## src/rtl/ahb_sram_slave_if.sv

```systemverilog
// AHB-lite bus bundle between the bus-unit arbiter (master side) and the SRAM responder.
interface ahb_sram_slave_if;
   logic        hsel;
   logic [63:0] haddr;
   logic        hwrite;
   logic [3:0]  hsize;
   logic [2:0]  hburst;
   logic [3:0]  hprot;
   logic [1:0]  htrans;
   logic        hmastlock;
   logic [63:0] hwdata;
   logic        hready;
   logic        hreadyout;
   logic        hresp;
   logic [63:0] hrdata;

   modport master (
      output hsel, haddr, hwrite, hsize, hburst, hprot, htrans, hmastlock, hwdata, hready,
      input  hreadyout, hresp, hrdata
   );

   modport slave (
      input  hsel, haddr, hwrite, hsize, hburst, hprot, htrans, hmastlock, hwdata, hready,
      output hreadyout, hresp, hrdata
   );
endinterface

```

## src/rtl/ahb_sram_slave.sv

```systemverilog
// AHB-lite responder serving a 64-bit synchronous single-port SRAM (1-cycle read latency),
// with pipelined address/data phases, configurable wait states and two-cycle ERROR.
module ahb_sram_slave #(
   parameter int          AW       = 12,
   parameter logic [63:0] BASE     = 64'h0,
   parameter int          WAIT_CYC = 0
) (
   input  logic          clk,
   input  logic          rst,
   ahb_sram_slave_if.slave bus,
   output logic          sram_ce,
   output logic          sram_we,
   output logic [AW-1:0] sram_addr,
   output logic [7:0]    sram_be,
   output logic [63:0]   sram_wdata,
   input  logic [63:0]   sram_rdata
);
   typedef enum logic [2:0] {IDLE, WR, RD, RDW, ERR1, ERR2} state_t;

   localparam logic [3:0] WAIT_LD = 4'(WAIT_CYC);

   state_t        state;
   logic [3:0]    cnt;
   logic [AW-1:0] addr_q;
   logic [7:0]    be_q;
   logic          hreadyout_q, hresp_q, ce_q, we_q, rd_done;
   logic [63:0]   hrdata_q;

   logic [64:0]   off;
   logic [7:0]    be_d;
   logic          acc, err, misalign;

   // Bit 64 of the widened difference is the borrow, i.e. haddr below the window.
   assign off = {1'b0, bus.haddr} - {1'b0, BASE};
   assign acc = bus.hsel & bus.hready & bus.htrans[1];

   always_comb begin
      misalign = 1'b0;
      be_d     = 8'h00;
      case (bus.hsize)
         4'd0: be_d = 8'h01 << bus.haddr[2:0];
         4'd1: begin
            misalign = bus.haddr[0];
            be_d     = 8'h03 << {bus.haddr[2:1], 1'b0};
         end
         4'd2: begin
            misalign = |bus.haddr[1:0];
            be_d     = 8'h0F << {bus.haddr[2], 2'b00};
         end
         4'd3: begin
            misalign = |bus.haddr[2:0];
            be_d     = 8'hFF;
         end
         default: ;
      endcase
   end

   assign err = (bus.hsize > 4'd3) | misalign | off[64] | (|off[63:AW+3]);

   always_ff @(posedge clk) begin
      if (rst) begin
         state       <= IDLE;
         cnt         <= '0;
         addr_q      <= '0;
         be_q        <= '0;
         hreadyout_q <= 1'b1;
         hresp_q     <= 1'b0;
         ce_q        <= 1'b0;
         we_q        <= 1'b0;
         rd_done     <= 1'b0;
         hrdata_q    <= '0;
      end else if (hreadyout_q) begin
         // Data phase (or idle) ends this cycle; a concurrent accept chains straight on.
         if (rd_done) hrdata_q <= sram_rdata;
         state       <= IDLE;
         cnt         <= '0;
         hreadyout_q <= 1'b1;
         hresp_q     <= 1'b0;
         ce_q        <= 1'b0;
         we_q        <= 1'b0;
         rd_done     <= 1'b0;
         if (acc) begin
            addr_q <= off[AW+2:3];
            be_q   <= be_d;
            if (err) begin
               state       <= ERR1;
               hreadyout_q <= 1'b0;
               hresp_q     <= 1'b1;
            end else if (bus.hwrite) begin
               state       <= WR;
               cnt         <= WAIT_LD;
               hreadyout_q <= (WAIT_LD == 4'd0);
               ce_q        <= (WAIT_LD == 4'd0);
               we_q        <= (WAIT_LD == 4'd0);
            end else begin
               state       <= RD;
               cnt         <= WAIT_LD;
               hreadyout_q <= 1'b0;
               ce_q        <= 1'b1;
            end
         end
      end else begin
         case (state)
            WR: begin
               cnt <= cnt - 4'd1;
               if (cnt == 4'd1) begin
                  hreadyout_q <= 1'b1;
                  ce_q        <= 1'b1;
                  we_q        <= 1'b1;
               end
            end
            RD: begin
               state <= RDW;
               ce_q  <= 1'b0;
               if (cnt == 4'd0) begin
                  hreadyout_q <= 1'b1;
                  rd_done     <= 1'b1;
               end
            end
            RDW: begin
               cnt <= cnt - 4'd1;
               if (cnt == 4'd1) begin
                  hreadyout_q <= 1'b1;
                  rd_done     <= 1'b1;
               end
            end
            ERR1: begin
               state       <= ERR2;
               hreadyout_q <= 1'b1;
            end
            default: ;
         endcase
      end
   end

   assign bus.hreadyout = hreadyout_q;
   assign bus.hresp     = hresp_q;
   // SRAM data arrives in the completing cycle; present it directly, then hold the captured copy.
   assign bus.hrdata    = rd_done ? sram_rdata : hrdata_q;

   assign sram_ce    = ce_q & ~rst;
   assign sram_we    = we_q & ~rst;
   assign sram_be    = (we_q & ~rst) ? be_q : 8'h00;
   assign sram_addr  = addr_q;
   assign sram_wdata = bus.hwdata;

   logic unused_ok;
   assign unused_ok = ^{bus.hburst, bus.hprot, bus.hmastlock, bus.htrans[0], off[2:0]};
endmodule
```

## src/flat_wrapper.sv

```systemverilog
// flat-port wrapper written by rule: the top's interface ports become plain ports
module ahb_sram_slave_flat 
#(
   parameter int          AW       = 12,
   parameter logic [63:0] BASE     = 64'h0,
   parameter int          WAIT_CYC = 0
)
  (clk, rst, sram_ce, sram_we, sram_addr, sram_be, sram_wdata, sram_rdata, bus_hsel, bus_haddr, bus_hwrite, bus_hsize, bus_hburst, bus_hprot, bus_htrans, bus_hmastlock, bus_hwdata, bus_hready, bus_hreadyout, bus_hresp, bus_hrdata);
  ahb_sram_slave_if bus_i ();
  input  logic clk;
  input  logic rst;
  output logic sram_ce;
  output logic sram_we;
  output logic [AW-1:0] sram_addr;
  output logic [7:0] sram_be;
  output logic [63:0] sram_wdata;
  input  logic [63:0] sram_rdata;
  input wire logic [$bits(bus_i.hsel)-1:0] bus_hsel;
  input wire logic [$bits(bus_i.haddr)-1:0] bus_haddr;
  input wire logic [$bits(bus_i.hwrite)-1:0] bus_hwrite;
  input wire logic [$bits(bus_i.hsize)-1:0] bus_hsize;
  input wire logic [$bits(bus_i.hburst)-1:0] bus_hburst;
  input wire logic [$bits(bus_i.hprot)-1:0] bus_hprot;
  input wire logic [$bits(bus_i.htrans)-1:0] bus_htrans;
  input wire logic [$bits(bus_i.hmastlock)-1:0] bus_hmastlock;
  input wire logic [$bits(bus_i.hwdata)-1:0] bus_hwdata;
  input wire logic [$bits(bus_i.hready)-1:0] bus_hready;
  output wire logic [$bits(bus_i.hreadyout)-1:0] bus_hreadyout;
  output wire logic [$bits(bus_i.hresp)-1:0] bus_hresp;
  output wire logic [$bits(bus_i.hrdata)-1:0] bus_hrdata;
  assign bus_i.hsel = bus_hsel;
  assign bus_i.haddr = bus_haddr;
  assign bus_i.hwrite = bus_hwrite;
  assign bus_i.hsize = bus_hsize;
  assign bus_i.hburst = bus_hburst;
  assign bus_i.hprot = bus_hprot;
  assign bus_i.htrans = bus_htrans;
  assign bus_i.hmastlock = bus_hmastlock;
  assign bus_i.hwdata = bus_hwdata;
  assign bus_i.hready = bus_hready;
  assign bus_hreadyout = bus_i.hreadyout;
  assign bus_hresp = bus_i.hresp;
  assign bus_hrdata = bus_i.hrdata;
  ahb_sram_slave #(.AW(AW), .BASE(BASE), .WAIT_CYC(WAIT_CYC)) u_core (.clk(clk), .rst(rst), .bus(bus_i), .sram_ce(sram_ce), .sram_we(sram_we), .sram_addr(sram_addr), .sram_be(sram_be), .sram_wdata(sram_wdata), .sram_rdata(sram_rdata));
endmodule
```

## config.mk

```make
export PLATFORM = ihp-sg13g2
export DESIGN_NAME = ahb_sram_slave_flat
export DESIGN_NICKNAME = d
export VERILOG_FILES = /design/src/rtl/ahb_sram_slave_if.sv /design/src/rtl/ahb_sram_slave.sv /design/src/flat_wrapper.sv
export SDC_FILE = /design/constraint.sdc
export NUM_CORES = 1
export LEC_CHECK = 0
export BUFFER_PORTS_ARGS = -buffer_cell sg13g2_buf_2
export CELL_PAD_IN_SITES_DETAIL_PLACEMENT = 0
export CELL_PAD_IN_SITES_GLOBAL_PLACEMENT = 1
export CORE_AREA = 25 25 283 183
export DETAILED_ROUTE_END_ITERATION = 16
export DIE_AREA = 0 0 308 208
export GPL_TIMING_DRIVEN = 0
export PLACE_DENSITY = 0.77
export SYNTH_ARGS = -nofsm -noshare
export SYNTH_HDL_FRONTEND = slang
export SYNTH_SLANG_ARGS = --single-unit
```

## constraint.sdc

```tcl
create_clock -name clk -period 1 [get_ports clk]
set_input_delay 0.1 -clock clk [delete_from_list [all_inputs] [get_ports clk]]
set_output_delay 0.1 -clock clk [all_outputs]
set_load 0.005 [all_outputs]
```

# Yosys cells after proc, flatten, opt, wreduce, memory -nomap -nowiden
# Cells that the tools add are included.
[totals]
register_bits = 96
elab_cells = 77
[classes]
n_addsub = 1
reduce_logical = 16
n_lt_le_gt_ge = 1
n_eq_ne = 11
shift = 3
muxes = 28
bitwise = 7
[op_table]
columns = ["operator", "n"]
rows = [
  ["2-to-1 mux 64 bit", 1],
  ["OR reduction 49 bit", 1],
  ["case mux 8 bit (4 select lines)", 1],
  ["2-to-1 mux 1 bit", 16],
  ["2-to-1 mux 3 bit", 3],
  ["== test 4 x 1 -> 1 bit, second input constant", 2],
  ["== test 4 x 2 -> 1 bit, second input constant", 2],
  ["logical NOT 4 bit", 2],
  ["2-to-1 mux 8 bit", 1],
  ["<< shifter 1 x 3 -> 8 bit, first input constant", 1],
  ["<< shifter 2 x 3 -> 8 bit, first input constant", 1],
  ["<< shifter 4 x 3 -> 8 bit, first input constant", 1],
  ["== test 3 x 2 -> 1 bit, second input constant", 2],
  ["case mux 1 bit (3 select lines)", 2],
  ["case mux 3 bit (2 select lines)", 1],
  ["AND reduction 2 bit", 3],
  ["nonzero test 2 bit", 3],
  ["nonzero test 3 bit", 2],
  ["OR reduction 2 bit", 3],
  ["AND 1 bit", 4],
  ["> comparator 4 x 2 -> 1 bit, second input constant", 1],
  ["inequality test 2 x 1 -> 1 bit, second input constant", 2],
  ["case mux 1 bit (2 select lines)", 2],
  ["subtractor 4 x 1 -> 4 bit, second input constant", 1],
  ["other kinds (8)", 9],
]

# Longest topological paths before layout
# Gate-level depths: netlist of run 1.
[depth]
ltp_word = 7
mapped_depth = 7
mapped_depth_nobuf = 5

# Worst setup path before layout of run 1
# OpenSTA, ideal clock, no wires.
[synth_path]
path_kind = "input -> register"
start = "in bus_haddr[54]"
end = "reg u_core.state[0]"
cell_stages = 5
path_slack_ns = 0.035
required_time_ns = 0.861
t_arrival_ns = 0.826
cell_sequence = "nor4_2 -> nand4_1 -> nor3_2 -> nand4_1 -> a221oi_1"
[synth_via]
elab_chain_cells = 5
[synth_rtl]
columns = ["item", "line_no", "source"]
rows = [
  ["from (decl)", "flat_wrapper.sv:19", "input wire logic [$bits(bus_i.haddr)-1:0] bus_haddr;"],
  ["OR reduction 49 bit", "ahb_sram_slave.sv:58", "assign err = (bus.hsize > 4'd3) | misalign | off[64] | (|off[63:AW+3]);"],
  ["OR 1 bit", "ahb_sram_slave.sv:58", ""],
  ["2-to-1 mux 3 bit", "ahb_sram_slave.sv:85", "if (err) begin"],
  ["2-to-1 mux 3 bit", "ahb_sram_slave.sv:82", "if (acc) begin"],
  ["2-to-1 mux 3 bit", "ahb_sram_slave.sv:72", "end else if (hreadyout_q) begin"],
  ["to (signal assigned)", "ahb_sram_slave.sv:62", "state <= IDLE;"],
  ["to (signal assigned)", "ahb_sram_slave.sv:75", "state <= IDLE;"],
  ["to (signal assigned)", "ahb_sram_slave.sv:86", "state <= ERR1;"],
  ["to (decl)", "ahb_sram_slave.sv:22", "state_t state;"],
]
# Every way passes these cells.
# A chain may end at the register's enable or synchronous reset.

# Final worst setup path of run 1
[layout_path]
start = "reg u_core.rd_done"
end = "out bus_hrdata[49]"
[layout_via]
elab_chain_cells = 1
[layout_rtl]
columns = ["item", "line_no", "source"]
rows = [
  ["from (decl)", "ahb_sram_slave.sv:26", "logic hreadyout_q, hresp_q, ce_q, we_q, rd_done;"],
  ["from (signal assigned)", "ahb_sram_slave.sv:70", "rd_done <= 1'b0;"],
  ["from (signal assigned)", "ahb_sram_slave.sv:81", "rd_done <= 1'b0;"],
  ["from (signal assigned)", "ahb_sram_slave.sv:117", "rd_done <= 1'b1;"],
  ["2-to-1 mux 64 bit", "ahb_sram_slave.sv:139", "assign bus.hrdata = rd_done ? sram_rdata : hrdata_q;"],
  ["to (decl)", "flat_wrapper.sv:30", "output wire logic [$bits(bus_i.hrdata)-1:0] bus_hrdata;"],
]
# Every way passes these cells.

==> results of run 1 <==
path summary, 6_finish.rpt:
check,from,to,slack (ps),cells after the start
worst max-delay path,u_core.rd_done,bus_hrdata[49],-160,6
worst min-delay path,bus_haddr[1],u_core.be_q[7],40,3
worst max register to register,u_core.rd_done,u_core.hrdata_q[32],-10,9
worst min register to register,u_core.sram_addr[11],u_core.sram_addr[11],290,2
metrics by stage:
step | area, um2 | TNS (ps)
detailed placement | 13380 | -69160
global placement | 13120 | -32000
floorplan | 10530 | 0
finish | 16310 | -8424
global route | 16310 | -13850
CTS | 15500 | -9941
power by group:
group,switching [mW],internal (mW)
clock network,1.20,2.39
logic,0.626,0.726
registers,0.0677,5.46
per-layer routing:
layer,GRT usage [%],up-vias,share of wire [%]
Metal4,0,3,0.52
Metal2,16.11,2490,54
Metal5,0,-,0.017
Metal1,-,3121,-
Metal3,12.10,42,45
state kept, by name, indices dropped and copies added, names as in the netlist:
register and count:
u_core.we_q 1, u_core.bus.hreadyout 1, u_core.bus.hresp 1, u_core.hrdata_q 64, u_core.sram_addr 12, u_core.state 3
u_core.ce_q 1, u_core.rd_done 1, u_core.be_q 8, u_core.cnt 4
layout make-up:
cell class                 instances  area [um2]  share of cell area, %
buffer                           107        1078                  6.607
inverter                          12       78.02                 0.4783
clock buffer                      17       749.3                  4.594
sequential                        96        4707                  28.85
tie                               96       696.7                  4.271
timing repair buffer             421        4427                  27.14
multi-input combinational        419        4576                  28.05
cell families (layout without fill, tap and decap cells):
logic type	Yosys count	in the layout	share of synthesized area [%]
multiplexers	64	64	11.80
flip-flops	96	96	47.79
other	1	96	0.07375
buffers and inverters	122	557	9.016
AND/OR/NAND/NOR	310	310	26.44
XOR/XNOR	4	4	0.5900
AO/OA/AOI/OAI	41	41	4.295
placed cells by master (no fill, tap or decap), types with 2 or more instances in the layout:
cell / count
dfrbpq_1: 94
dfrbpq_2: 2
buf_8: 28
nor4_2: 4
a221oi_1: 8
nand2_1: 33
nand2b_1: 3
a21oi_1: 20
xnor2_1: 3
o21ai_1: 7
a21oi_2: 3
buf_2: 312
nor4_1: 7
dlygate4sd3_1: 14
buf_1: 156
or2_1: 2
tiehi: 96
nand4_1: 9
a22oi_1: 2
mux2_1: 64
buf_4: 6
inv_1: 11
buf_16: 29
and2_1: 12
nor3_2: 33
nor3_1: 41
nor2b_1: 7
nor2_2: 25
nand3_1: 8
nor2_1: 121
what timing repair did:
| item | CTS | global route |
|---|---|---|
| endpoints found under the setup margin | 164 | 128 |
| setup buffers | 49 | 43 |
| endpoints found under the hold margin | 15 | 0 |
| hold buffers | 14 | 0 |
| pin swaps | 3 | 19 |
| gates resized for setup | 121 | 91 |
worst max-delay path, stage by stage (launching register included):
cell and delay (ps):
dfrbpq_2 190, buf_8 70, buf_16 80, buf_2 90, buf_16 80, mux2_1 160
buf_2 90
==> results.md, run 1 <==
Run status
• run status: finished with violations
• failing checks: fanout limit, setup timing

Global routing
• maximum number of pins on one net before global-route repair: 17
• global-route wire length before repair: 48.63 mm
• total global-route track usage: 6.952%
• number of global-route vias before repair: 6231
• antenna violations before repair: 0
• aggregate global routing overflow: 0

Clock tree
• H-tree depth reported by CTS: 4
• CTS clock-pin slew for the worst setup and hold paths: 30 ps
• clock latency on the worst-skew pair: 300 ps
• number of clock buffers inserted by TritonCTS: 17
• cell at the root of the clock tree: buf_8
• maximum clock insertion buffer count: 2
• number of sinks driven by the clock tree: 96
• clock tree from TritonCTS: done

Logic synthesis
• number of instances in the synthesized netlist: 638
• most common cell in the netlist: nor2_1
• share of the synthesized area in the top cell type: 47.79%
• number of different library cells in the post-synthesis netlist: 29
• portion of the post-synthesis area used by sequential elements: 47.79%
• most area-hungry cell type in the Yosys netlist: dfrbpq_1
• number of synthesized register bits: 96
• post-synthesis instance area: 9841 um2
• average instance area after synthesis: 15.43 um2
• dominant register cell in the synthesized netlist: dfrbpq_1
• leading post-synthesis cells by cell area: dfrbpq_1, mux2_1, nor2_1
• most frequent cells after synthesis: nor2_1, buf_1, dfrbpq_1
• Syn. warnings: 1

Flow run
• Max-cap violations: 0

Routing
• average wire length per cell after detail routing: 30.09 um
• DRC Markers: 0
• antenna violation net count after detailed routing: 0
• DRT Pass-1 Iters: 6
• violation count after the first detailed-route iteration: 214
• detailed-routing wirelength on Metal2: 19.07 mm
• vias per cell: 4.842
• via count: 5656
• routed wire length: 35.15 mm
• length of routed Metal3 wiring: 15.89 mm
• Metal4 wirelength from detailed routing: 183 um

Timing
• number of max-fanout violations in the final report: 1
• Final Slew Violations: 0
• smallest hold slack: 35.78 ps
• clock skew after layout: 6.699 ps
• number of failing hold endpoints at the final stage: 0
• unrepaired setup endpoints after global routing: true
• Relative slew margins: 88.19%
• highest achievable clock rate: 858.8 MHz
• crit share post-route: 116.4%
• Setup Viol. Count Final: 65
• transition time at the pin with the least slew margin: 296.2 ps
• min setup slack post-route: -164.4 ps
• Tmin final: 1164 ps

Setup path
• arrival time worst endpoint: 1060 ps
• classification of the worst setup path: flip-flop to output pin
• Critical Path Sink Type: output pin
• worst path required time: 900 ps
• crit start category: flip-flop
• Max FO, Critical Path: 6

Placement
• pre-CTS setup slack: -632.1 ps
• post-detailed-placement half-perimeter wirelength: 29.04 mm
• placed cell count: 1054
• global placer's final weighted congestion: 0.6125
• IO Port Bufs: 285

Finish
• layout overhead on the synthesized area: 65.75%
• fin util: 40.91%
• number of inserted filler cells in the final layout: 2536
• final non-filler cell total: 1168
• fraction of layout instances using a drive strength above 1: 38.18%
• number of nets in the finished design: 1381
• number of antenna repair diodes: 0

Power
• maximum resistive drop on vdd: 9095 uV
• power after layout: 10.47 mW
• leakage power: 1583 nW
• ratio of total power to cell area: 642.1 nW/um2

Floorplanning
• Initial Utilization: 24.68%
• Core ar.: 39870 um2
• Core Rows: 41
• Die Ht: 208 um
• IO Pins: 363
• full die area: 64060 um2
• inserted tap cell count: 0
• die width: 308 um

Hold path
• Worst Hold Class: input pin to flip-flop

(Power assumes the default switching activity.)
==> run 2, diff against run 1 <==
--- a/config.mk
+++ b/config.mk
@@ -11,7 +11,6 @@
 export CORE_AREA = 25 25 283 183
 export DETAILED_ROUTE_END_ITERATION = 16
 export DIE_AREA = 0 0 308 208
-export GPL_TIMING_DRIVEN = 0
 export PLACE_DENSITY = 0.77
 export SYNTH_ARGS = -nofsm -noshare
 export SYNTH_HDL_FRONTEND = slang
==> run 2 against run 1 <==
The flow still finishes with violations (fanout limit, setup timing). Critical path depth is 1 lower. Sequential cell count stayed put. Register-to-register slack improved by 60 ps. First-iteration DRC count shrank 5.6%. Combinational power decreased by 21%. Utilization shrank 4.7 points. Final cell count down 12%. Fmax increased by 5.0%. Largest cell class is now registers. Highest routed layer is now Metal4.
==> results.md, run 2 (synthesis results as in run 1) <==
Run status
• run status: finished with violations
• failing checks: fanout limit, setup timing

Setup path
• Crit path max-delay family: buffers and inverters
• crit start category: flip-flop
• worst path required time: 900 ps, about the same
• most numerous cell on the critical path: buf_16
• Critical Path Slowest Stage Cell: dfrbpq_2
• series of cell instances along the critical path: buf_16 > buf_16 > buf_16 > mux2_1 > buf_2
• Max FO, Critical Path: 8, +2
• highest cell delay on the worst timing path: 220 ps, +30 ps
• Critical Path Sink Type: output pin
• Buf+Inv Stages, Crit Path: 4, -1
• classification of the worst setup path: flip-flop to output pin
• arrival time worst endpoint: 1010 ps, -50 ps

Routing
• length of routed Metal3 wiring: 14.27 mm, -10%
• vias per cell: 5.055, +4.4%
• violation count after the first detailed-route iteration: 202, -5.6%
• detailed-routing wirelength on Metal2: 12.59 mm, -34%
• routed wire length: 27.00 mm, -23%
• DRT Pass-1 Iters: 4, -2
• Metal4 wirelength from detailed routing: 138 um, -25%
• antenna violation net count after detailed routing: 0, unchanged
• via count: 5191, -8.2%
• average wire length per cell after detail routing: 26.29 um, -13%
• DRC Markers: 0, unchanged

Finish
• final non-filler cell total: 1027, -12%
• Biggest register: u_core.hrdata_q
• layout overhead on the synthesized area: 46.57%
• flip-flop count of the largest register after layout: 64, unchanged
• top library cells by usage in the layout, fill and taps aside: buf_2, nor2_1, buf_1, tiehi, dfrbpq_1
• number of antenna repair diodes: 0, unchanged
• fraction of layout instances using a drive strength above 1: 29.80%, -8.4 points
• post-route cell area: 14420 um2, -12%
• number of inserted filler cells in the final layout: 2606, +2.8%
• fin util: 36.18%, -4.7 points
• number of nets in the finished design: 1240, -10%
• commonest non-fill, non-tap cell in the layout: buf_2

Placement
• placed cell count: 934, -11%
• pre-CTS setup slack: -154.3 ps, +477.8 ps
• IO Port Bufs: 225, -21%
• total cell area at the placement stage: 12670 um2, -5.3%
• global placer's final weighted congestion: 0.6096, -0.47%
• post-detailed-placement half-perimeter wirelength: 22.09 mm, -24%

Global routing
• total global-route track usage: 5.481%, -1.5 points
• antenna violations before repair: 0, unchanged
• maximum number of pins on one net before global-route repair: 17, unchanged
• aggregate global routing overflow: 0, unchanged
• global-route wire length before repair: 39.77 mm, -18%
• number of global-route vias before repair: 5864, -5.9%

Timing
• Relative slew margins: 92.54%, +4.3 points
• number of failing hold endpoints at the final stage: 0, unchanged
• Tmin final: 1109 ps, -55.57 ps
• highest achievable clock rate: 901.9 MHz, +5.0%
• clock skew after layout: 3.838 ps, -2.860 ps
• Final Slew Violations: 0, unchanged
• transition time at the pin with the least slew margin: 187.1 ps, -109.0 ps
• unrepaired setup endpoints after global routing: true
• min setup slack post-route: -108.8 ps, +55.57 ps
• crit share post-route: 110.9%, -5.6 points
• number of max-fanout violations in the final report: 1, unchanged
• Setup Viol. Count Final: 64, -1.5%

Clock tree
• maximum clock insertion buffer count: 2, unchanged
• cell at the root of the clock tree: buf_8
• number of clock buffers inserted by TritonCTS: 17, unchanged
• clock tree from TritonCTS: done
• H-tree depth reported by CTS: 4, unchanged
• number of sinks driven by the clock tree: 96, unchanged
• clock latency on the worst-skew pair: 300 ps, about the same
• CTS clock-pin slew for the worst setup and hold paths: 30 ps, about the same

Power
• maximum resistive drop on vdd: 25700 uV, +180%
• share of total power in combinational logic: 10.4%, -2.5 points
• cell-internal power: 8.413 mW, -1.9%
• fraction of power spent switching nets: 17.10%, -1.0 points
• clock network power share: 35.1%, +0.8 points
• power after layout: 10.15 mW, -3.1%
• leakage power: 1680 nW, +6.1%
• proportion of power drawn by flip-flops and latches: 54.4%, +1.7 points
• sw power: 1.735 mW, -8.5%
• ratio of total power to cell area: 703.7 nW/um2, +9.6%

Floorplanning
• die width: 308 um, unchanged
• Core ar.: 39870 um2, unchanged
• Initial Utilization: 24.68%, unchanged
• IO Pins: 363, unchanged
• full die area: 64060 um2, unchanged
• Core Rows: 41, unchanged
• inserted tap cell count: 0, unchanged
• Die Ht: 208 um, unchanged

Hold path
• Worst Hold Class: input pin to flip-flop

Flow run
• Max-cap violations: 0, unchanged

## run 2: cell types whose count changed in the layout (fill, tap and decap cells not counted), sizes merged
cell,change
buf,-140
dlygate4sd3,-1
## run 2: final timing paths
check                 startpoint             endpoint  slack (ps)  cells past startpoint
max               u_core.rd_done       bus_hrdata[21]        -110                      5
min                          rst  u_core.sram_addr[3]           9                      2
max reg2reg       u_core.rd_done  u_core.hrdata_q[23]          50                      8
min reg2reg  u_core.sram_addr[4]  u_core.sram_addr[4]         290                      2
## run 2: area by class of cell
cell class	instances	area (um2)	area share [%]
tie cells	96	696.7	4.830
multi-input cells	419	4257	29.51
clock buffers	17	749.3	5.195
flip-flops and latches	96	4707	32.63
repair buffers	387	3948	27.37
inverters	12	67.13	0.4654
## run 2: through the flow
step / setup TNS [ps] / hold slack, ps
5_1_grt: -10040 / 2.265
2_1_floorplan: 0 / 205.8
3_5_place_dp: -662.9 / 200.0
3_3_place_gp: -689.7 / 200.0
4_1_cts: -6683 / 1.233
6_report: -5179 / 9.131
## run 2: power by group through the flow
stage                     logic (mW)  clock network (mW)  registers, mW
after floorplan                0.511                   0           5.54
after global placement         0.957                   0           5.57
after detailed placement       0.969                   0           5.57
after CTS                       1.04                3.67           5.53
after global routing            1.18                3.81           5.54
final                           1.06                3.57           5.53
## run 2: layer usage
layer   track usage [%]  up-vias  part of all wire, %
Metal1                -     2833                    -
Metal2            11.05     2330                   47
Metal3            10.82       28                   53
Metal4                0        0                 0.51
Metal5                0        -                    0
## run 2: timing repair
action                                  in CTS  in global routing
hold buffers                                13                  0
gates resized for setup                     27                 12
endpoints found under the setup margin      73                 85
setup buffers                               43                 20
endpoints found under the hold margin       13                  0
==> run 3, diff against run 2 <==
--- a/config.mk
+++ b/config.mk
@@ -5,13 +5,13 @@
 export SDC_FILE = /design/constraint.sdc
 export NUM_CORES = 1
 export LEC_CHECK = 0
-export BUFFER_PORTS_ARGS = -buffer_cell sg13g2_buf_2
 export CELL_PAD_IN_SITES_DETAIL_PLACEMENT = 0
 export CELL_PAD_IN_SITES_GLOBAL_PLACEMENT = 1
 export CORE_AREA = 25 25 283 183
 export DETAILED_ROUTE_END_ITERATION = 16
 export DIE_AREA = 0 0 308 208
-export PLACE_DENSITY = 0.77
+export DONT_BUFFER_PORTS = 1
+export PLACE_DENSITY = 0.62
 export SYNTH_ARGS = -nofsm -noshare
 export SYNTH_HDL_FRONTEND = slang
 export SYNTH_SLANG_ARGS = --single-unit
==> run 3 against run 2 <==
The run ends with hold timing, fanout limit, setup timing unresolved. Hold slack got worse by 29 ps. Design area is 12% lower. Die area is the same. Critical path type unchanged. Critical endpoint is now bus_hrdata[54]. Largest cell class unchanged. Largest power group unchanged. Highest routed layer unchanged.
==> results.md, run 3 (synthesis results as in run 1) <==
Run status
• run status: finished with violations
• failing checks: hold timing, fanout limit, setup timing

Finish
• Biggest register: u_core.hrdata_q
• final non-filler cell total: 827, -19%
• total area of multi-input combinational cells: 4278 um2, +0.51%
• number of inserted filler cells in the final layout: 2626, +0.77%
• layout overhead on the synthesized area: 28.96%
• fraction of layout instances using a drive strength above 1: 12.82%, -17 points
• post-route cell area: 12690 um2, -12%
• commonest non-fill, non-tap cell in the layout: nor2_1
• fin util: 31.83%, -4.3 points
• top library cells by usage in the layout, fill and taps aside: nor2_1, buf_1, tiehi, dfrbpq_1, nor3_1
• flip-flop count of the largest register after layout: 64, unchanged
• number of nets in the finished design: 1040, -16%
• flip-flop and latch area: 4707 um2, unchanged
• number of antenna repair diodes: 0, unchanged

Routing
• vias per cell: 5.525, +9.3%
• routed wire length: 25.43 mm, -5.8%
• DRT Pass-1 Iters: 4, unchanged
• DRC Markers: 0, unchanged
• detailed-routing wirelength on Metal2: 11.95 mm, -5.1%
• violation count after the first detailed-route iteration: 142, -30%
• average wire length per cell after detail routing: 30.75 um, +17%
• length of routed Metal3 wiring: 13.30 mm, -6.8%
• via count: 4569, -12%
• antenna violation net count after detailed routing: 0, unchanged
• Metal4 wirelength from detailed routing: 187 um, +36%

Timing
• highest achievable clock rate: 901.1 MHz, about the same
• Relative slew margins: 92.54%, about the same
• clock skew after layout: 5.834 ps, +1.996 ps
• number of failing hold endpoints at the final stage: 32, +32
• transition time at the pin with the least slew margin: 187.0 ps, -0.1800 ps
• unrepaired setup endpoints after global routing: true
• smallest hold slack: -19.53 ps, -28.66 ps
• number of max-fanout violations in the final report: 3, +2
• crit share post-route: 111.0%, about the same
• Tmin final: 1110 ps, +0.9280 ps
• min setup slack post-route: -109.8 ps, -0.9280 ps
• Final Slew Violations: 0, unchanged
• Setup Viol. Count Final: 64, unchanged
• Final TNS setup: -4071 ps, +1108 ps

Clock tree
• maximum clock insertion buffer count: 2, unchanged
• H-tree depth reported by CTS: 4, unchanged
• clock tree from TritonCTS: done
• CTS clock-pin slew for the worst setup and hold paths: 30 ps, about the same
• number of clock buffers inserted by TritonCTS: 17, unchanged
• clock latency on the worst-skew pair: 310 ps, about the same
• cell at the root of the clock tree: buf_8
• number of sinks driven by the clock tree: 96, unchanged

Setup path
• Crit. path cell count: 5, unchanged
• Max FO, Critical Path: 8, unchanged
• Buf+Inv Stages, Crit Path: 4, unchanged
• Critical Path Sink Type: output pin
• highest cell delay on the worst timing path: 210 ps, about the same
• most numerous cell on the critical path: buf_16
• Critical Path Slowest Stage Cell: dfrbpq_2
• worst path required time: 900 ps, about the same
• number of cells on the worst reg-to-reg path: 5, -3
• series of cell instances along the critical path: buf_8 > buf_16 > buf_16 > mux2_1 > buf_2
• arrival time worst endpoint: 1010 ps, about the same
• crit start category: flip-flop
• classification of the worst setup path: flip-flop to output pin
• Crit path max-delay family: buffers and inverters

Power
• leakage power: 1773 nW, +5.5%
• share of total power in combinational logic: 8.2%, -2.2 points
• sw power: 1.707 mW, -1.6%
• cell-internal power: 8.258 mW, -1.8%
• maximum resistive drop on vdd: 9188 uV, -64%
• clock network power share: 36.3%, +1.2 points
• fraction of power spent switching nets: 17.13%, +0.034 points
• ratio of total power to cell area: 785.3 nW/um2, +12%
• power after layout: 9.967 mW, -1.8%
• proportion of power drawn by flip-flops and latches: 55.5%, +1.1 points

Global routing
• aggregate global routing overflow: 0, unchanged
• antenna violations before repair: 0, unchanged
• global-route wire length before repair: 36.31 mm, -8.7%
• number of global-route vias before repair: 5029, -14%
• total global-route track usage: 5.157%, -0.32 points
• maximum number of pins on one net before global-route repair: 95, +78

Floorplanning
• Core Rows: 41, unchanged
• inserted tap cell count: 0, unchanged
• Core ar.: 39870 um2, unchanged
• Die Ht: 208 um, unchanged
• Initial Utilization: 24.68%, unchanged
• IO Pins: 363, unchanged
• die width: 308 um, unchanged
• full die area: 64060 um2, unchanged

Placement
• global placer's final weighted congestion: 0.6142, +0.75%
• placed cell count: 748, -20%
• post-detailed-placement half-perimeter wirelength: 19.95 mm, -9.7%
• IO Port Bufs: 0, -100%
• total cell area at the placement stage: 10900 um2, -14%

Hold path
• Worst Hold Class: input pin to flip-flop
• hold path depth: 2, unchanged

Flow run
• Max-cap violations: 0, unchanged

## run 3: cell count changes in the layout (fill, tap and decap cells not counted), sizes merged
| cell | before | now |
|---|---|---|
| dlygate4sd3 | 13 | 17 |
| buf | 391 | 187 |
## run 3: power by group through the flow
stage | Combinational, mW | Sequential (mW) | Clock, mW
2_1_floorplan | 0.511 | 5.54 | 0
4_1_cts | 0.738 | 5.53 | 3.74
5_1_grt | 0.928 | 5.54 | 3.88
6_report | 0.821 | 5.53 | 3.62
3_3_place_gp | 0.659 | 5.58 | 0
3_5_place_dp | 0.658 | 5.58 | 0
## run 3: through the flow
| step | hold slack [ps] | worst slack (ps) |
|---|---|---|
| 2_1_floorplan | 205.8 | 34.93 |
| 3_3_place_gp | 200.0 | -65.12 |
| 3_5_place_dp | 198.8 | -183.4 |
| 4_1_cts | -150.4 | -151.9 |
| 5_1_grt | 0.4838 | -198.7 |
| 6_report | -19.53 | -109.8 |
## run 3: final timing paths
check	from	to	slack, ps
worst max-delay path	u_core.rd_done	bus_hrdata[54]	-110
worst min-delay path	rst	u_core.hrdata_q[55]	-20
worst max register to register	u_core.bus.hreadyout	u_core.be_q[6]	70
worst min register to register	u_core.hrdata_q[22]	u_core.hrdata_q[22]	300
## run 3: layer usage
metal   vias up  track usage [%]  part of all wire [%]
Metal5        -                0                     0
Metal4        0         0.006824                  0.74
Metal3       36            10.12                    52
Metal2     2091            10.47                    47
Metal1     2442                -                     -
## run 3: repair_timing
item,4_1_cts,5_1_grt
hold buffers,8,11
resized for setup,61,13
gates cloned,0,0
setup buffers,40,4
hold endpoints to repair,91,57
pin swaps,0,2
endpoints found under the setup margin,83,84
## run 3: cell type report
| class | count | share of cell area, % |
|---|---|---|
| sequential | 96 | 37.08 |
| multi-input combinational | 419 | 33.71 |
| timing repair buffer | 187 | 17.30 |
| clock buffer | 17 | 5.904 |
| tie | 96 | 5.490 |
| inverter | 12 | 0.5147 |
